**config.mk**
```make
export PLATFORM = asap7
export DESIGN_NAME = ws2812_rx
export DESIGN_NICKNAME = d
export VERILOG_FILES = /design/src/rtl/ws2812_pkg.sv /design/src/rtl/ws2812_rx_sync.sv /design/src/rtl/ws2812_rx.sv
export SDC_FILE = /design/constraint.sdc
export NUM_CORES = 1
export LEC_CHECK = 0
export BUFFER_PORTS_ARGS = -buffer_cell BUFx2_ASAP7_75t_R
export CAP_MARGIN = 20
export CELL_PAD_IN_SITES_DETAIL_PLACEMENT = 0
export CELL_PAD_IN_SITES_GLOBAL_PLACEMENT = 1
export CORE_AREA = 1 1 15.6 15.8
export CORNER = TC
export DETAILED_ROUTE_END_ITERATION = 8
export DIE_AREA = 0 0 16.6 16.8
export PLACE_DENSITY = 0.69
export SYNTH_ARGS = -nofsm -noshare
export SYNTH_HDL_FRONTEND = slang
export SYNTH_SLANG_ARGS = --single-unit
```
**constraint.sdc**
```tcl
# times in ps, capacitances in fF
create_clock -name clk -period 370 [get_ports clk]
set_clock_uncertainty 10 [all_clocks]
set_input_delay 55.5 -clock clk [delete_from_list [all_inputs] [get_ports clk]]
set_output_delay 55.5 -clock clk [all_outputs]
set_load 1 [all_outputs]
```
**src/rtl/ws2812_pkg.sv**
```systemverilog
// Shared definitions for the WS2812 serial receiver: data width, default
// 100 MHz timing constants and the receiver state encoding.
package ws2812_pkg;

    localparam int W_DATA = 24;

    // Nominal WS2812 timing in 100 MHz clk cycles.
    localparam int WS_T0H        = 40;    // nominal high time of a 0 bit
    localparam int WS_T1H        = 80;    // nominal high time of a 1 bit
    localparam int WS_T_THRESH   = 60;    // 0/1 decision point
    localparam int WS_T_HIGH_MAX = 150;   // longest legal high pulse
    localparam int WS_T_RESET    = 5000;  // 50 us low = frame latch

    typedef enum logic [1:0] {
        ST_SYNC = 2'd0,   // waiting for a full reset-length low before trusting the line
        ST_IDLE = 2'd1,   // between frames, waiting for the first rising edge
        ST_HIGH = 2'd2,   // measuring a high pulse
        ST_LOW  = 2'd3    // measuring the low gap after a bit
    } ws2812_rx_state_t;

endpackage

```
**src/rtl/ws2812_rx_sync.sv**
```systemverilog
// Two-flop synchronizer for the asynchronous WS2812 line, followed by one
// history flop so rising and falling edges of the synchronized level can be
// flagged for a single cycle.
module ws2812_rx_sync (
    input  logic clk,
    input  logic rst_n,
    input  logic din,
    output logic line,
    output logic rise,
    output logic fall
);

    // sh_q[0], sh_q[1]: synchronizer; sh_q[2]: previous synchronized level
    logic [2:0] sh_q;
    logic [2:0] sh_d;

    // Shift the raw line into the synchronizer chain
    always_comb begin
        sh_d = {sh_q[1:0], din};
    end

    // Synchronizer and history registers
    always_ff @(posedge clk or negedge rst_n) begin
        if (!rst_n) begin
            sh_q <= '0;
        end else begin
            sh_q <= sh_d;
        end
    end

    assign line = sh_q[1];
    assign rise =  sh_q[1] & ~sh_q[2];
    assign fall = ~sh_q[1] &  sh_q[2];

endmodule

```
**src/rtl/ws2812_rx.sv**
```systemverilog
// WS2812 serial receiver: decodes high-pulse widths into bits, assembles
// 24-bit pixel words (first bit in the MSB), numbers pixels within a frame
// and flags frame latches and protocol errors.
// Optional build macro WS2812_RX_ERRCNT_EN enables the saturating 8-bit
// error counter on err_cnt; without it err_cnt reads 0.
module ws2812_rx
    import ws2812_pkg::*;
#(
    parameter int T_THRESH   = WS_T_THRESH,
    parameter int T_HIGH_MAX = WS_T_HIGH_MAX,
    parameter int T_RESET    = WS_T_RESET,
    parameter int W_ADDR     = 6,
    parameter int N_LEDS     = 64
) (
    input  logic              clk,
    input  logic              rst_n,
    input  logic              din,
    output logic              pix_valid,
    output logic [W_DATA-1:0] pix_data,
    output logic [W_ADDR-1:0] pix_addr,
    output logic              frame_done,
    output logic              err,
    output logic [7:0]        err_cnt
);

    // Duration counters saturate at T_RESET, so they never wrap.
    localparam int CW = $clog2(T_RESET + 1);
    // One extra address bit so the counter can park at N_LEDS.
    localparam int AW = W_ADDR + 1;
    localparam int BW = $clog2(W_DATA);

    localparam logic [CW-1:0] T_RESET_C  = CW'(T_RESET);
    localparam logic [CW-1:0] T_THRESH_C = CW'(T_THRESH);
    localparam logic [CW-1:0] T_HMAX_C   = CW'(T_HIGH_MAX);
    localparam logic [AW-1:0] N_LEDS_C   = AW'(N_LEDS);
    localparam logic [BW-1:0] LAST_BIT_C = BW'(W_DATA - 1);

    function automatic logic [CW-1:0] sat_inc(input logic [CW-1:0] v);
        if (v >= T_RESET_C) begin
            return T_RESET_C;
        end
        return v + 1'b1;
    endfunction

    logic line;
    logic rise;
    logic fall;

    ws2812_rx_sync u_sync (
        .clk   (clk),
        .rst_n (rst_n),
        .din   (din),
        .line  (line),
        .rise  (rise),
        .fall  (fall)
    );

    ws2812_rx_state_t  state_q,      state_d;
    logic [CW-1:0]     hcnt_q,       hcnt_d;
    logic [CW-1:0]     lcnt_q,       lcnt_d;
    logic [BW-1:0]     bit_cnt_q,    bit_cnt_d;
    // Bits received so far; the final bit is appended directly at completion.
    logic [W_DATA-2:0] shift_q,      shift_d;
    logic [W_DATA-1:0] pix_data_q,   pix_data_d;
    logic              pix_valid_q,  pix_valid_d;
    logic              frame_done_q, frame_done_d;
    logic              err_q,        err_d;
    logic [AW-1:0]     addr_q,       addr_d;
    logic              addr_inc_q,   addr_inc_d;
    logic              ovf_q,        ovf_d;

    logic              bit_v;
    logic              addr_full;
    logic [CW-1:0]     lcnt_inc;

    assign addr_full = (addr_q == N_LEDS_C);
    assign lcnt_inc  = sat_inc(lcnt_q);

    // Next-state, counter, word assembly and pulse generation
    always_comb begin
        state_d      = state_q;
        hcnt_d       = hcnt_q;
        lcnt_d       = lcnt_q;
        bit_cnt_d    = bit_cnt_q;
        shift_d      = shift_q;
        pix_data_d   = pix_data_q;
        pix_valid_d  = 1'b0;
        frame_done_d = 1'b0;
        err_d        = 1'b0;
        addr_d       = addr_q;
        addr_inc_d   = 1'b0;
        ovf_d        = ovf_q;
        bit_v        = (hcnt_q >= T_THRESH_C);

        // Address advances the cycle after a pixel is delivered.
        if (addr_inc_q) begin
            addr_d = addr_q + 1'b1;
        end

        case (state_q)
            ST_SYNC: begin
                if (line) begin
                    lcnt_d = '0;
                end else if (lcnt_inc == T_RESET_C) begin
                    lcnt_d  = '0;
                    state_d = ST_IDLE;
                end else begin
                    lcnt_d = lcnt_inc;
                end
            end

            ST_IDLE: begin
                if (rise) begin
                    hcnt_d  = CW'(1);
                    state_d = ST_HIGH;
                end
            end

            ST_HIGH: begin
                if (hcnt_q > T_HMAX_C) begin
                    // Over-long pulse: drop the word and resynchronize.
                    err_d     = 1'b1;
                    shift_d   = '0;
                    bit_cnt_d = '0;
                    lcnt_d    = '0;
                    state_d   = ST_SYNC;
                end else if (fall) begin
                    shift_d = {shift_q[W_DATA-3:0], bit_v};
                    lcnt_d  = '0;
                    state_d = ST_LOW;
                    if (bit_cnt_q == LAST_BIT_C) begin
                        bit_cnt_d = '0;
                        shift_d   = '0;
                        if (!addr_full) begin
                            pix_valid_d = 1'b1;
                            pix_data_d  = {shift_q, bit_v};
                            addr_inc_d  = 1'b1;
                        end else if (!ovf_q) begin
                            // Only the first surplus pixel of a frame is flagged.
                            err_d = 1'b1;
                            ovf_d = 1'b1;
                        end
                    end else begin
                        bit_cnt_d = bit_cnt_q + 1'b1;
                    end
                end else begin
                    hcnt_d = sat_inc(hcnt_q);
                end
            end

            ST_LOW: begin
                if (rise) begin
                    hcnt_d  = CW'(1);
                    state_d = ST_HIGH;
                end else if (lcnt_inc == T_RESET_C) begin
                    frame_done_d = 1'b1;
                    addr_d       = '0;
                    ovf_d        = 1'b0;
                    lcnt_d       = '0;
                    state_d      = ST_IDLE;
                    if (bit_cnt_q != '0) begin
                        // Latch arrived mid-word: the partial word is lost.
                        err_d     = 1'b1;
                        bit_cnt_d = '0;
                        shift_d   = '0;
                    end
                end else begin
                    lcnt_d = lcnt_inc;
                end
            end

            default: begin
                state_d = ST_SYNC;
            end
        endcase
    end

    // State, counters, word buffer and output pulse registers
    always_ff @(posedge clk or negedge rst_n) begin
        if (!rst_n) begin
            state_q      <= ST_SYNC;
            hcnt_q       <= '0;
            lcnt_q       <= '0;
            bit_cnt_q    <= '0;
            shift_q      <= '0;
            pix_data_q   <= '0;
            pix_valid_q  <= 1'b0;
            frame_done_q <= 1'b0;
            err_q        <= 1'b0;
            addr_q       <= '0;
            addr_inc_q   <= 1'b0;
            ovf_q        <= 1'b0;
        end else begin
            state_q      <= state_d;
            hcnt_q       <= hcnt_d;
            lcnt_q       <= lcnt_d;
            bit_cnt_q    <= bit_cnt_d;
            shift_q      <= shift_d;
            pix_data_q   <= pix_data_d;
            pix_valid_q  <= pix_valid_d;
            frame_done_q <= frame_done_d;
            err_q        <= err_d;
            addr_q       <= addr_d;
            addr_inc_q   <= addr_inc_d;
            ovf_q        <= ovf_d;
        end
    end

`ifdef WS2812_RX_ERRCNT_EN
    logic [7:0] err_cnt_q;
    logic [7:0] err_cnt_d;

    // Saturating count of error pulses, stepping on the same edge as err
    always_comb begin
        err_cnt_d = err_cnt_q;
        if (err_d && (err_cnt_q != 8'hFF)) begin
            err_cnt_d = err_cnt_q + 8'd1;
        end
    end

    // Error counter register, cleared only by reset
    always_ff @(posedge clk or negedge rst_n) begin
        if (!rst_n) begin
            err_cnt_q <= '0;
        end else begin
            err_cnt_q <= err_cnt_d;
        end
    end

    assign err_cnt = err_cnt_q;
`else
    assign err_cnt = '0;
`endif

    assign pix_valid  = pix_valid_q;
    assign pix_data   = pix_data_q;
    assign pix_addr   = addr_q[W_ADDR-1:0];
    assign frame_done = frame_done_q;
    assign err        = err_q;

endmodule

```
Yosys cells after proc, flatten, opt, wreduce, memory -nomap -nowiden

Cells that the tools add are included.

Input bits: 3
Output and inout port bits: 41
Bits in registers: 94

Bitwise gates (word level): 6
Reduce and logical (&&, ||, !) cells: 12
$lt $le $gt $ge: 4
Add/subtract/negate cells: 4
Muxes and demuxes: 68
Equal/unequal tests: 18

Operators by type and width:

| kind                                                                   | number |
|---|---|
| 13-bit two-way mux                                                     | 12 |
| 23-bit two-way mux                                                     | 6 |
| 23-bit case mux with 2 select lines                                    | 1 |
| 13-bit case mux with 3 select lines                                    | 1 |
| 5-bit two-way mux                                                      | 6 |
| 7-bit two-way mux                                                      | 4 |
| 1-bit two-way mux                                                      | 27 |
| 13-bit by 1-bit adder with 13-bit output, second input constant        | 2 |
| 13-bit >= comparator, second input constant                            | 2 |
| 13-bit case mux with 2 select lines                                    | 1 |
| 2-bit inequality test, second input constant                           | 10 |
| 13-bit equality test, second input constant                            | 1 |
| 13-bit by 6-bit >= comparator with 1-bit output, second input constant | 1 |
| 13-bit by 8-bit > comparator with 1-bit output, second input constant  | 1 |
| 2-bit two-way mux                                                      | 6 |
| 5-bit case mux with 2 select lines                                     | 1 |
| 5-bit AND reduction                                                    | 2 |
| 2-bit case mux with 4 select lines                                     | 1 |
| 7-bit by 1-bit adder with 7-bit output, second input constant          | 1 |
| 7-bit equality test, second input constant                             | 1 |
| 7-bit AND reduction                                                    | 1 |
| 3-bit AND reduction                                                    | 2 |
| 5-bit by 1-bit adder with 5-bit output, second input constant          | 1 |
| 5-bit equality test, second input constant                             | 1 |
| 13 further kinds                                                       | 20 |

Longest topological paths before layout

Gate-level depths: netlist of the first run.

Depth after elaboration: 9
Mapped depth: 8

By module

Synthesis of the first run repeated with hierarchy kept, for this count alone.

Cells, all modules: 484
Area, all modules: 71.121 um^2

Modules (own cells, without submodules):

| module         | area each (um^2) | instances | cells each |
|---|---|---|---|
| ws2812_rx      | 69.576           | 1         | 476 |
| ws2812_rx_sync | 1.545            | 1         | 8 |

Worst setup path before layout of the first run

Ideal clock, no wire load.

Path kind: flip-flop to flip-flop
From: register lcnt_q[0]
To: register err_q, in the netlist err
Arrival time: 364.5 ps
Required time: 331.8 ps
Setup time: 28.2 ps
Slack: -32.7 ps
Stages on the path, launching flop included: 9
Path buffers: 2
Cells stage by stage: DFFASRHQNx1 -> OR5x1 -> BUFx6f -> OR4x1 -> AO22x2 -> OR5x1 -> OR3x1 -> BUFx3 -> OAI22x1

Longest elaborated chain between the ends: 7

Ends and longest elaborated chain:

| item                                   | line             | source |
|---|---|---|
| start, declared                        | ws2812_rx.sv:60  | `logic [CW-1:0] lcnt_q, lcnt_d;` |
| start signal, assigned                 | ws2812_rx.sv:196 | `lcnt_q <= lcnt_d;` |
| 13-bit >= comparator                   | ws2812_rx.sv:39  | `if (v >= T_RESET_C) begin` |
| 1-bit two-way mux                      | ws2812_rx.sv:39  |  |
| 13-bit two-way mux (*)                 | ws2812_rx.sv:42  | `return v + 1'b1;` |
| 13-bit equality test (*)               | ws2812_rx.sv:155 | `end else if (lcnt_inc == T_RESET_C) begin` |
| 1-bit two-way mux (*)                  | ws2812_rx.sv:155 |  |
| 1-bit two-way mux (*)                  | ws2812_rx.sv:152 | `if (rise) begin` |
| 1-bit case mux with 2 select lines (*) | ws2812_rx.sv:100 | `case (state_q)` |
| via err_d                              | ws2812_rx.sv:67  | `logic err_q, err_d;` |
| end signal, assigned                   | ws2812_rx.sv:202 | `err_q <= err_d;` |
| end, declared                          | ws2812_rx.sv:67  |  |

Mark *: on every way through the listed nets, which the timed path passes. The rest lies on a longest branch.
A chain may end at the register's enable or synchronous reset.

Worst setup path in the final report of the first run

From: register lcnt_q[3]
To: register lcnt_q[9]

Longest elaborated chain between the ends: 7

Ends and longest elaborated chain:

| item                                    | line |
|---|---|
| 13-bit >= comparator                    | ws2812_rx.sv:39 |
| 1-bit two-way mux                       | ws2812_rx.sv:39 |
| 13-bit two-way mux (*)                  | ws2812_rx.sv:42 |
| 13-bit equality test                    | ws2812_rx.sv:104, ws2812_rx.sv:155 |
| 13-bit two-way mux (*)                  | ws2812_rx.sv:104, ws2812_rx.sv:155 |
| 13-bit two-way mux (on tied branches)   | ws2812_rx.sv:152, ws2812_rx.sv:102 |
| 13-bit case mux with 3 select lines (*) | ws2812_rx.sv:100 |

Every way passes the cells marked *; elsewhere a longest branch is shown, timed or not. The select of a mux whose other input is x is not followed.

==> results of run 1 <==
==> timing repair <==
| action | CTS | global route |
|---|---|---|
| endpoints found under the setup margin | 3 | 14 |
| gates resized for setup | 0 | 3 |
| pin swaps | 2 | 3 |
| hold endpoints to repair | 6 | 0 |
| hold buffers | 3 | 0 |
| setup buffers | 2 | 3 |
==> per-layer routing <==
layer | wire length (um) | GRT usage (%) | up-vias
M3 | 734 | 13.3 | 215
M7 | 0 | 0 | -
M2 | 564 | 13.9 | 3018
M6 | 0 | 0 | 0
M5 | 36 | 1.92 | 0
M4 | 80 | 1.34 | 38
M1 | - | - | 2014
==> power by group through the flow <==
stage	clock, uW	combinational [uW]	sequential [uW]
after CTS	162	22.2	166
after floorplan	0	14.2	172
after detailed placement	0	21.7	171
after global routing	171	24.9	166
after global placement	0	21.5	171
final	160	22.9	166
==> synthesized netlist by cell type (all sizes together) (4+ instances only) <==
cell       instances
DFFASRHQN         94
INV               66
BUF               41
NAND2             39
OA21              33
OR2               33
OA211             30
AO21              29
AOI21             28
OR3               18
AND3              17
AND4              17
OR4               12
AND2              11
OAI21             10
NOR2               8
AND5               6
AO221              5
NOR3               5
OA31               4
==> cell type report <==
type	count	area (um^2)
repair buffers	91	7.98
fillers	1071	123
clock inverters	3	0.262
tie cells	102	4.46
clock buffers	11	1.17
well taps	108	3.15
multi-input cells	321	33.4
inverters	66	2.89
flip-flops and latches	94	35.6
==> worst paths after layout <==
check,to,startpoint,slack [ps]
min in group clk,u_sync.sh_q[0]$_DFF_PN0_,din,11
hold / removal,pix_data[21]$_DFFE_PN0P_,rst_n,9
setup reg to reg,lcnt_q[9]$_DFFE_PN0P_,lcnt_q[3]$_DFFE_PN0P_,0.9
max in group asynchronous,hcnt_q[10]$_DFFE_PN0P_,rst_n,232
hold reg to reg,u_sync.sh_q[1]$_DFF_PN0_,u_sync.sh_q[0]$_DFF_PN0_,36
setup / recovery,lcnt_q[9]$_DFFE_PN0P_,lcnt_q[3]$_DFFE_PN0P_,0.9
==> cell families after synthesis <==
kind of cell,after synthesis
other,2
buffers and inverters,107
AND/OR/NAND/NOR,170
XOR/XNOR,3
flip-flops,94
AO/OA/AOI/OAI,148
==> stage by stage <==
stage                     setup slack [ps]  hold WS [ps]  power, uW  utilization, %  setup TNS [ps]
after CTS                            0.444          8.36        350            41.8               0
after floorplan                      -24.3          24.3        186               -            -586
final                                0.860          9.19        348            42.0               0
after global routing                 -7.07          5.92        362            42.0           -29.5
after detailed placement             -1.12          37.4        193            40.9           -2.53
after global placement                1.62          36.8        193            40.9               0
==> sequential cells by signal, indices dropped and copies added, names as in the netlist <==
| name | count |
|---|---|
| pix_data | 24 |
| state_q | 2 |
| hcnt_q | 13 |
| addr_q | 7 |
| shift_q | 23 |
| lcnt_q | 13 |
| err | 1 |
| addr_inc_q | 1 |
| frame_done | 1 |
| u_sync.sh_q | 3 |
| ovf_q | 1 |
| bit_cnt_q | 5 |
==> out/results.ini, run 1 <==
[outcome]
run_status=complete, no violations

[critical_path]
cp.buffers_inverters=1
startpoint_type=flip-flop
r2r_cells=7
critical_path.top_delay_family=simple AND/OR/NAND/NOR gates
worstPathCellList=OR5x1 > OR4x1 > AO22x2 > OR5x1 > BUFx3 > AO21x2 > OA211x2
path_class=reg2reg
cp_max_fo=6
cp.depth=7
cp.arrival_ps=422
cp_slowest_stage_delay_ps=65
crit_path_top_delay_cell=DFFASRHQNx1
cp_common_cell=OR5x1
required_ps=423
worst_setup_path_end_kind=flip-flop

[clock_network]
h-tree-depth=3
cts.sinks=94
cts_tree=built
numCtsBuffers=9
clk_pin_slew_ps=28
root_buffer=BUFx4
clk_latency_ps=66
cts_buffer_depth=2

[final_layout]
diodes=0
postLayoutCellArea_um2=89.0
synthToLayoutAreaGrowth_pct=18.4
drive_gt1_share_pct=32.7
fin_cells=796
layout_common_cells=94 x DFFASRHQNx1, 94 x TIEHIx1, 66 x INVx1
nNetsFinal=688

[yosys]
yosys-top-cells-area=DFFASRHQNx1 47%, OA211x2 4.7%, NAND2x1 4.5%
synth_ff_type=DFFASRHQNx1
synth_fa_ha_area_share_pct=0
synth_top_area_share_pct=47.4
synth_seq_cells=94
synth-compound-area-share_pct=22.4
ys_types=36
synthSimpleGateAreaFrac_pct=21.3
synth_comb_area_leader=compound AO/OA/AOI/OAI gates
netlist_instances=524
synth-xor-area-share_pct=0.641
syn_area_um2=75.1
yosysWarnings=1
synth_area_leader_cell=DFFASRHQNx1
syn_area_per_cell_um2=0.143
seq_area_frac_synth_pct=47.4
synthArstFlopShare_pct=100

[timing]
period_share_pct=99.8
rsz0062_at_grt=yes
slew_viol_final=0
max_freq_mhz=2710
min_period_ps=369
hold_viol=0
worstMarginPinSlew_ps=157
relSlewSlack_pct=50.9
setup_violations=0

[power_and_ir_drop]
total_leakage_power_uw=0.0764
internal-power_uw=230
seq_power_share_pct=47.6
ir_drop_v=0.00204
switchingPower_uw=119
sw_frac_of_total_pct=34.1
p_per_area_nw_per_um2=3920
comb_power_share_pct=6.6
power.share.clock_pct=45.9

[floorplan]
die_height_um=16.8
ios=44
std_cell_rows=54
coreArea_um2=212
fp.dieW_um=16.6
start_util_pct=35.5
die-area_um2=279

[routing]
wl_per_cell_um=1.78
vias=5285
drc=0
drtIter0Drc=132
drtAntennaViolNets=0
post_drt_via_cell_ratio=6.64
routed_wl_um=1420
drt_first_pass_iters=4

[job]
drv_cap=0

[placement]
io_buffers=35
place_area_um2=86.7
hpwl_um=1040
dp.cells=774
gp_congestion=0.562

[global_routing]
grt_pass1_vias=5009
overflow=0
grt_pass1_wl_um=2330
track_usage_pct=6.27
grt_start_max_net_pins=49

[min_path]
hold_class=in2async

Power figures use the tool's default switching activity.
==> run 2, diff against run 1 <==
CORE_AREA = 1 1 16.4 15.1   (was 1 1 15.6 15.8)
DIE_AREA = 0 0 17.4 16.1   (was 0 0 16.6 16.8)
==> out/results.ini, run 2 (same netlist as run 1, synthesis figures left out) <==
[final_layout]
largest_reg_flops=24  ; unchanged
postLayoutCellArea_um2=91.4  ; was 89.0 um^2
synthToLayoutAreaGrowth_pct=21.6  ; was 18.4%
diodes=0  ; unchanged
fin_util_pct=43.3  ; was 42.0%
layout_common_cells=94 x DFFASRHQNx1, 94 x TIEHIx1, 66 x INVx1  ; unchanged
nNetsFinal=705  ; was 688
drive_gt1_share_pct=34.4  ; was 32.7%

[timing]
relSlewSlack_pct=46.7  ; was 50.9%
setup_ws_ps=-4.64  ; was 0.860 ps
setup_violations=20  ; was 0
tns_ps=-20.8  ; was 0 ps
hold_viol=0  ; unchanged
holdWs_ps=7.22  ; was 9.19 ps
rsz0062_at_grt=yes  ; unchanged
max_freq_mhz=2670  ; was 2710 MHz
slew_viol_final=0  ; unchanged
worstMarginPinSlew_ps=170  ; was 157 ps
period_share_pct=101  ; was 99.8%
min_period_ps=375  ; was 369 ps

[global_routing]
grt_pass1_wl_um=2350  ; was 2330 um
gr-usage-m4_pct=1.67  ; was 1.34%
grt-busiest-layer=M2  ; unchanged
track_usage_pct=6.32  ; was 6.27%
gr-usage-m3_pct=12.3  ; was 13.3%
grt_pass1_vias=4858  ; was 5009
use_m2_pct=15.3  ; was 13.9%
grt_start_max_net_pins=51  ; was 49
overflow=0  ; unchanged

[floorplan]
coreArea_um2=211  ; was 212 um^2
start_util_pct=35.6  ; was 35.5%
ios=44  ; unchanged
fp.dieW_um=17.4  ; was 16.6 um
die_height_um=16.1  ; was 16.8 um
die-area_um2=280  ; was 279 um^2
std_cell_rows=51  ; was 54

[routing]
drt_first_pass_iters=3  ; was 4
post_drt_via_cell_ratio=6.70  ; was 6.64
routed_wl_um=1470  ; was 1420 um
vias=5420  ; was 5285
wl_per_cell_um=1.81  ; was 1.78 um
drtIter0Drc=121  ; was 132
drc=0  ; unchanged
drtAntennaViolNets=0  ; unchanged

[critical_path]
r2r-start=lcnt_q[3]$_DFFE_PN0P_  ; unchanged
r2r_slack_ps=-5  ; was 0.9 ps
r2r_cells=9  ; was 7
path_class=reg2reg  ; unchanged
r2r-end=lcnt_q[9]$_DFFE_PN0P_  ; unchanged
required_ps=425  ; was 423 ps
worst_setup_path_end_kind=flip-flop  ; unchanged
startpoint_type=flip-flop  ; unchanged
cp.arrival_ps=429  ; was 422 ps
cp_max_fo=4  ; was 6

[clock_network]
clk_pin_slew_ps=32  ; was 28 ps
cts_tree=built  ; unchanged
root_buffer=BUFx4  ; unchanged
cts_buffer_depth=2  ; unchanged
cts.sinks=94  ; unchanged
clk_latency_ps=68  ; was 66 ps
numCtsBuffers=9  ; unchanged
h-tree-depth=3  ; unchanged

[job]
drv_cap=0  ; unchanged

[placement]
io_buffers=35  ; unchanged
gp_congestion=0.567  ; was 0.562
hpwl_um=1030  ; was 1040 um
place_area_um2=87.1  ; was 86.7 um^2

[power_and_ir_drop]
power.share.clock_pct=47.7  ; was 45.9%
sw_frac_of_total_pct=37.0  ; was 34.1%
ir_drop_v=0.00174  ; was 0.00204 V
seq_power_share_pct=46.0  ; was 47.6%
p_per_area_nw_per_um2=3940  ; was 3920 nW/um^2
total_leakage_power_uw=0.0811  ; was 0.0764 uW
comb_power_share_pct=6.3  ; was 6.6%
power_uw=360  ; was 348 uW
internal-power_uw=227  ; was 230 uW
switchingPower_uw=133  ; was 119 uW

[outcome]
run_status=complete, but fails checks  ; was complete, no violations
violations=negative setup slack

[min_path]
hold_class=in2async  ; unchanged

## run 2: changes by cell type in the layout (fill, tap and decap cells not counted)
| cell | previous run | this run |
|---|---|---|
| AO21x1 | 28 | 29 |
| INVx3 | 1 | 0 |
| CKINVDCx5p33 | 0 | 2 |
| BUFx4f | 1 | 0 |
| BUFx2 | 38 | 39 |
| BUFx3 | 44 | 55 |
| INVx4 | 1 | 2 |
| AO21x2 | 1 | 0 |
| CKINVDCx6p67 | 0 | 1 |
| BUFx6f | 9 | 14 |
| BUFx8 | 1 | 0 |
| OR3x2 | 0 | 1 |
## run 2: per-layer routing
layer / wire length (um) / vias to the layer above
M2: 595 / 3071
M6: 0 / 0
M7: 0 / -
M4: 100 / 40
M3: 739 / 257
M5: 32 / 0
M1: - / 2052
## run 2: critical path, cell delays in order (launching register included)
cell         delay, ps
DFFASRHQNx1         65
BUFx3               23
BUFx3               18
OR4x1               43
OA21x2              29
OA21x2              26
OR5x1               60
BUFx3               28
AO21x1              28
OA211x2             40
## run 2: how the worst max path moves through the flow
stage	cells past startpoint	slack (ps)	endpoint	startpoint
after floorplan	8	-24	err$_DFF_PN0_	lcnt_q[0]$_DFFE_PN0P_
after global placement	7	-1	err$_DFF_PN0_	lcnt_q[3]$_DFFE_PN0P_
after detailed placement	8	-9	lcnt_q[9]$_DFFE_PN0P_	lcnt_q[3]$_DFFE_PN0P_
after CTS	7	-3	lcnt_q[9]$_DFFE_PN0P_	lcnt_q[1]$_DFFE_PN0P_
after global routing	9	-12	lcnt_q[9]$_DFFE_PN0P_	lcnt_q[3]$_DFFE_PN0P_
final	9	-5	lcnt_q[9]$_DFFE_PN0P_	lcnt_q[3]$_DFFE_PN0P_
## run 2: repair_timing
| item | 4_1_cts | 5_1_grt |
|---|---|---|
| endpoints found under the hold margin | 9 | 0 |
| hold buffers | 3 | 0 |
| setup buffers | 4 | 8 |
| cloned | 0 | 5 |
| setup endpoints to repair | 16 | 46 |
| pin swaps | 3 | 14 |
| resized for setup | 0 | 9 |
## run 2: through the flow
step           std cells  setup WS [ps]
3_3_place_gp         773          -1.04
5_1_grt              809          -12.0
3_5_place_dp         773          -9.03
6_report             809          -4.64
4_1_cts              796          -3.33
2_1_floorplan        624          -24.3
## run 2: layout make-up
cell class              count  area (um^2)
clock buffers              10        0.991
clock inverters             6         1.27
fillers                  1050          120
inverters                  66         2.89
multi-input cells         322         33.5
flip-flops and latches     94         35.6
well taps                 102         2.97
tie cells                 102         4.46
repair buffers            107         9.62
## run 2: power by group through the flow
| stage | clock network, uW | registers (uW) | logic, uW |
|---|---|---|---|
| detailed placement | 0 | 171 | 21.8 |
| global placement | 0 | 171 | 21.6 |
| CTS | 177 | 165 | 22.4 |
| global route | 185 | 165 | 24.8 |
| finish | 172 | 166 | 22.8 |
| floorplan | 0 | 172 | 14.2 |
==> run 3, diff against run 2 <==
PLACE_DENSITY = 0.67   (was 0.69)
clock period = 480 ps   (was 370 ps; I/O delays follow)
==> out/results.ini, run 3 (same netlist as run 1, synthesis figures left out) <==
[power_and_ir_drop]
seq_power_share_pct=44.6  ; was 46.0%
ir_drop_v=0.00144  ; was 0.00174 V
power.share.clock_pct=50.0  ; was 47.7%
internal-power_uw=182  ; was 227 uW
total_leakage_power_uw=0.0664  ; was 0.0811 uW
comb_power_share_pct=5.3  ; was 6.3%
switchingPower_uw=105  ; was 133 uW
sw_frac_of_total_pct=36.7  ; was 37.0%
p_per_area_nw_per_um2=3380  ; was 3940 nW/um^2

[critical_path]
crit_path_top_delay_cell=DFFASRHQNx1  ; unchanged
required_ps=531  ; was 425 ps
cp.arrival_ps=475  ; was 429 ps
worst_setup_path_end_kind=flip-flop  ; unchanged
cp_common_cell=OA31x2  ; was BUFx3
cp_max_fo=25  ; was 4
cp.buffers_inverters=2  ; was 3
critical_path.top_delay_family=simple AND/OR/NAND/NOR gates  ; was compound AO/OA/AOI/OAI gates
startpoint_type=flip-flop  ; unchanged
r2r_slack_ps=56  ; was -5 ps
cp_slowest_stage_delay_ps=84  ; was 65 ps
path_class=reg2reg  ; unchanged
worstPathCellList=OR5x1 > BUFx3 > OA31x2 > OA31x2 > OR4x2 > OAI21x1 > BUFx6f > AOI21x1  ; was BUFx3 > BUFx3 > OR4x1 > OA21x2 > OA21x2 > OR5x1 > BUFx3 > AO21x1 > OA211x2

[final_layout]
diodes=0  ; unchanged
synthToLayoutAreaGrowth_pct=13.3  ; was 21.6%
largest_reg_flops=24  ; unchanged
drive_gt1_share_pct=27.6  ; was 34.4%
fin_util_pct=40.3  ; was 43.3%
nNetsFinal=640  ; was 705
layout_common_cells=94 x DFFASRHQNx1, 94 x TIEHIx1, 66 x INVx1  ; unchanged
fin_cells=744  ; was 809

[min_path]
hold_class=in2reg  ; was in2async

[timing]
hold_viol=0  ; unchanged
relSlewSlack_pct=29.2  ; was 46.7%
max_freq_mhz=2360  ; was 2670 MHz
period_share_pct=88.3  ; was 101%
worstMarginPinSlew_ps=226  ; was 170 ps
setup_violations=0  ; was 20
slew_viol_final=0  ; unchanged
min_period_ps=424  ; was 375 ps
tns_ps=0  ; was -20.8 ps
rsz0062_at_grt=no  ; was yes

[clock_network]
root_buffer=BUFx4  ; unchanged
clk_latency_ps=68  ; about the same
cts_setup_buffers=0  ; was 4
cts.sinks=94  ; unchanged
cts_buffer_depth=2  ; unchanged
h-tree-depth=3  ; unchanged
numCtsBuffers=9  ; unchanged
cts_tree=built  ; unchanged
clk_pin_slew_ps=30  ; was 32 ps

[routing]
top_layer=M5  ; unchanged
wl_per_cell_um=1.80  ; was 1.81 um
drt-m2-wl_um=547  ; was 595 um
wl_m3_um=670  ; was 739 um
vias=5016  ; was 5420
post_drt_via_cell_ratio=6.74  ; was 6.70
drt_first_pass_iters=4  ; was 3
drtIter0Drc=146  ; was 121
drtAntennaViolNets=0  ; unchanged
routed_wl_um=1340  ; was 1470 um
dr_wl_m4_um=90  ; was 100 um
drc=0  ; unchanged

[floorplan]
ios=44  ; unchanged
start_util_pct=35.6  ; unchanged
die_height_um=16.1  ; unchanged
fp.dieW_um=17.4  ; unchanged
coreArea_um2=211  ; unchanged
die-area_um2=280  ; unchanged
std_cell_rows=51  ; unchanged

[placement]
io_buffers=35  ; unchanged
dp.cells=727  ; was 773
hpwl_um=925  ; was 1030 um
gp_congestion=0.544  ; was 0.567

[global_routing]
overflow=0  ; unchanged
grt_pass1_vias=4703  ; was 4858
track_usage_pct=6.03  ; was 6.32%
grt_start_max_net_pins=71  ; was 51
grt_pass1_wl_um=2250  ; was 2350 um

[job]
drv_cap=0  ; unchanged

[outcome]
run_status=complete, no violations  ; was complete, but fails checks

run 3: changes by cell type in the layout (fill, tap and decap cells not counted), moves of 2 or more:
cell | before | now
BUFx2 | 39 | 35
BUFx3 | 55 | 5
BUFx6f | 14 | 3
INVx4 | 2 | 0
run 3: power groups by stage:
stage / clock [uW] / sequential [uW] / combinational, uW
2_1_floorplan: 0 / 132 / 10.9
6_report: 144 / 128 / 15.3
4_1_cts: 148 / 128 / 15.2
3_3_place_gp: 0 / 133 / 15.0
5_1_grt: 155 / 128 / 16.8
3_5_place_dp: 0 / 133 / 15.1
run 3: path summary, 6_finish.rpt:
check,startpoint,endpoint,cells past startpoint
worst max-delay path,lcnt_q[0]$_DFFE_PN0P_,shift_q[18]$_DFFE_PN0P_,8
worst min-delay path,din,u_sync.sh_q[0]$_DFF_PN0_,2
worst max register to register,lcnt_q[0]$_DFFE_PN0P_,shift_q[18]$_DFFE_PN0P_,8
worst min register to register,u_sync.sh_q[0]$_DFF_PN0_,u_sync.sh_q[1]$_DFF_PN0_,1
max in group asynchronous,rst_n,u_sync.sh_q[0]$_DFF_PN0_,2
min in group asynchronous,rst_n,pix_data[22]$_DFFE_PN0P_,1
run 3: layout make-up:
| type | instances | area [um^2] |
|---|---|---|
| inverter | 66 | 2.89 |
| clock buffer | 10 | 1.12 |
| tap | 102 | 2.97 |
| fill | 1047 | 126 |
| multi-input combinational | 321 | 33.3 |
| timing repair buffer | 43 | 3.43 |
| sequential | 94 | 35.6 |
| tie | 102 | 4.46 |
| clock inverter | 6 | 1.31 |
run 3: metrics by stage:
stage | power (uW) | setup slack [ps] | hold WS, ps | instance area (um^2)
after global routing | 300 | 41.8 | 0.316 | 85.1
after floorplan | 143 | 77.3 | 36.6 | 79.5
after global placement | 148 | 67.5 | 36.9 | 82.6
final | 287 | 56.0 | 6.91 | 85.1
after detailed placement | 148 | 65.1 | 37.5 | 82.6
after CTS | 291 | 56.0 | 3.23 | 85.1
run 3: repair_timing:
item                                   in CTS  in global routing
gates resized for setup                     0                  0
endpoints found under the hold margin       1                  0
hold buffers                                1                  0
run 3: routing by layer:
| metal | up-vias | GRT usage [%] |
|---|---|---|
| M7 | - | 0 |
| M6 | 0 | 0 |
| M5 | 0 | 1.39 |
| M4 | 35 | 2.20 |
| M3 | 182 | 11.8 |
| M2 | 2878 | 14.1 |
| M1 | 1921 | - |
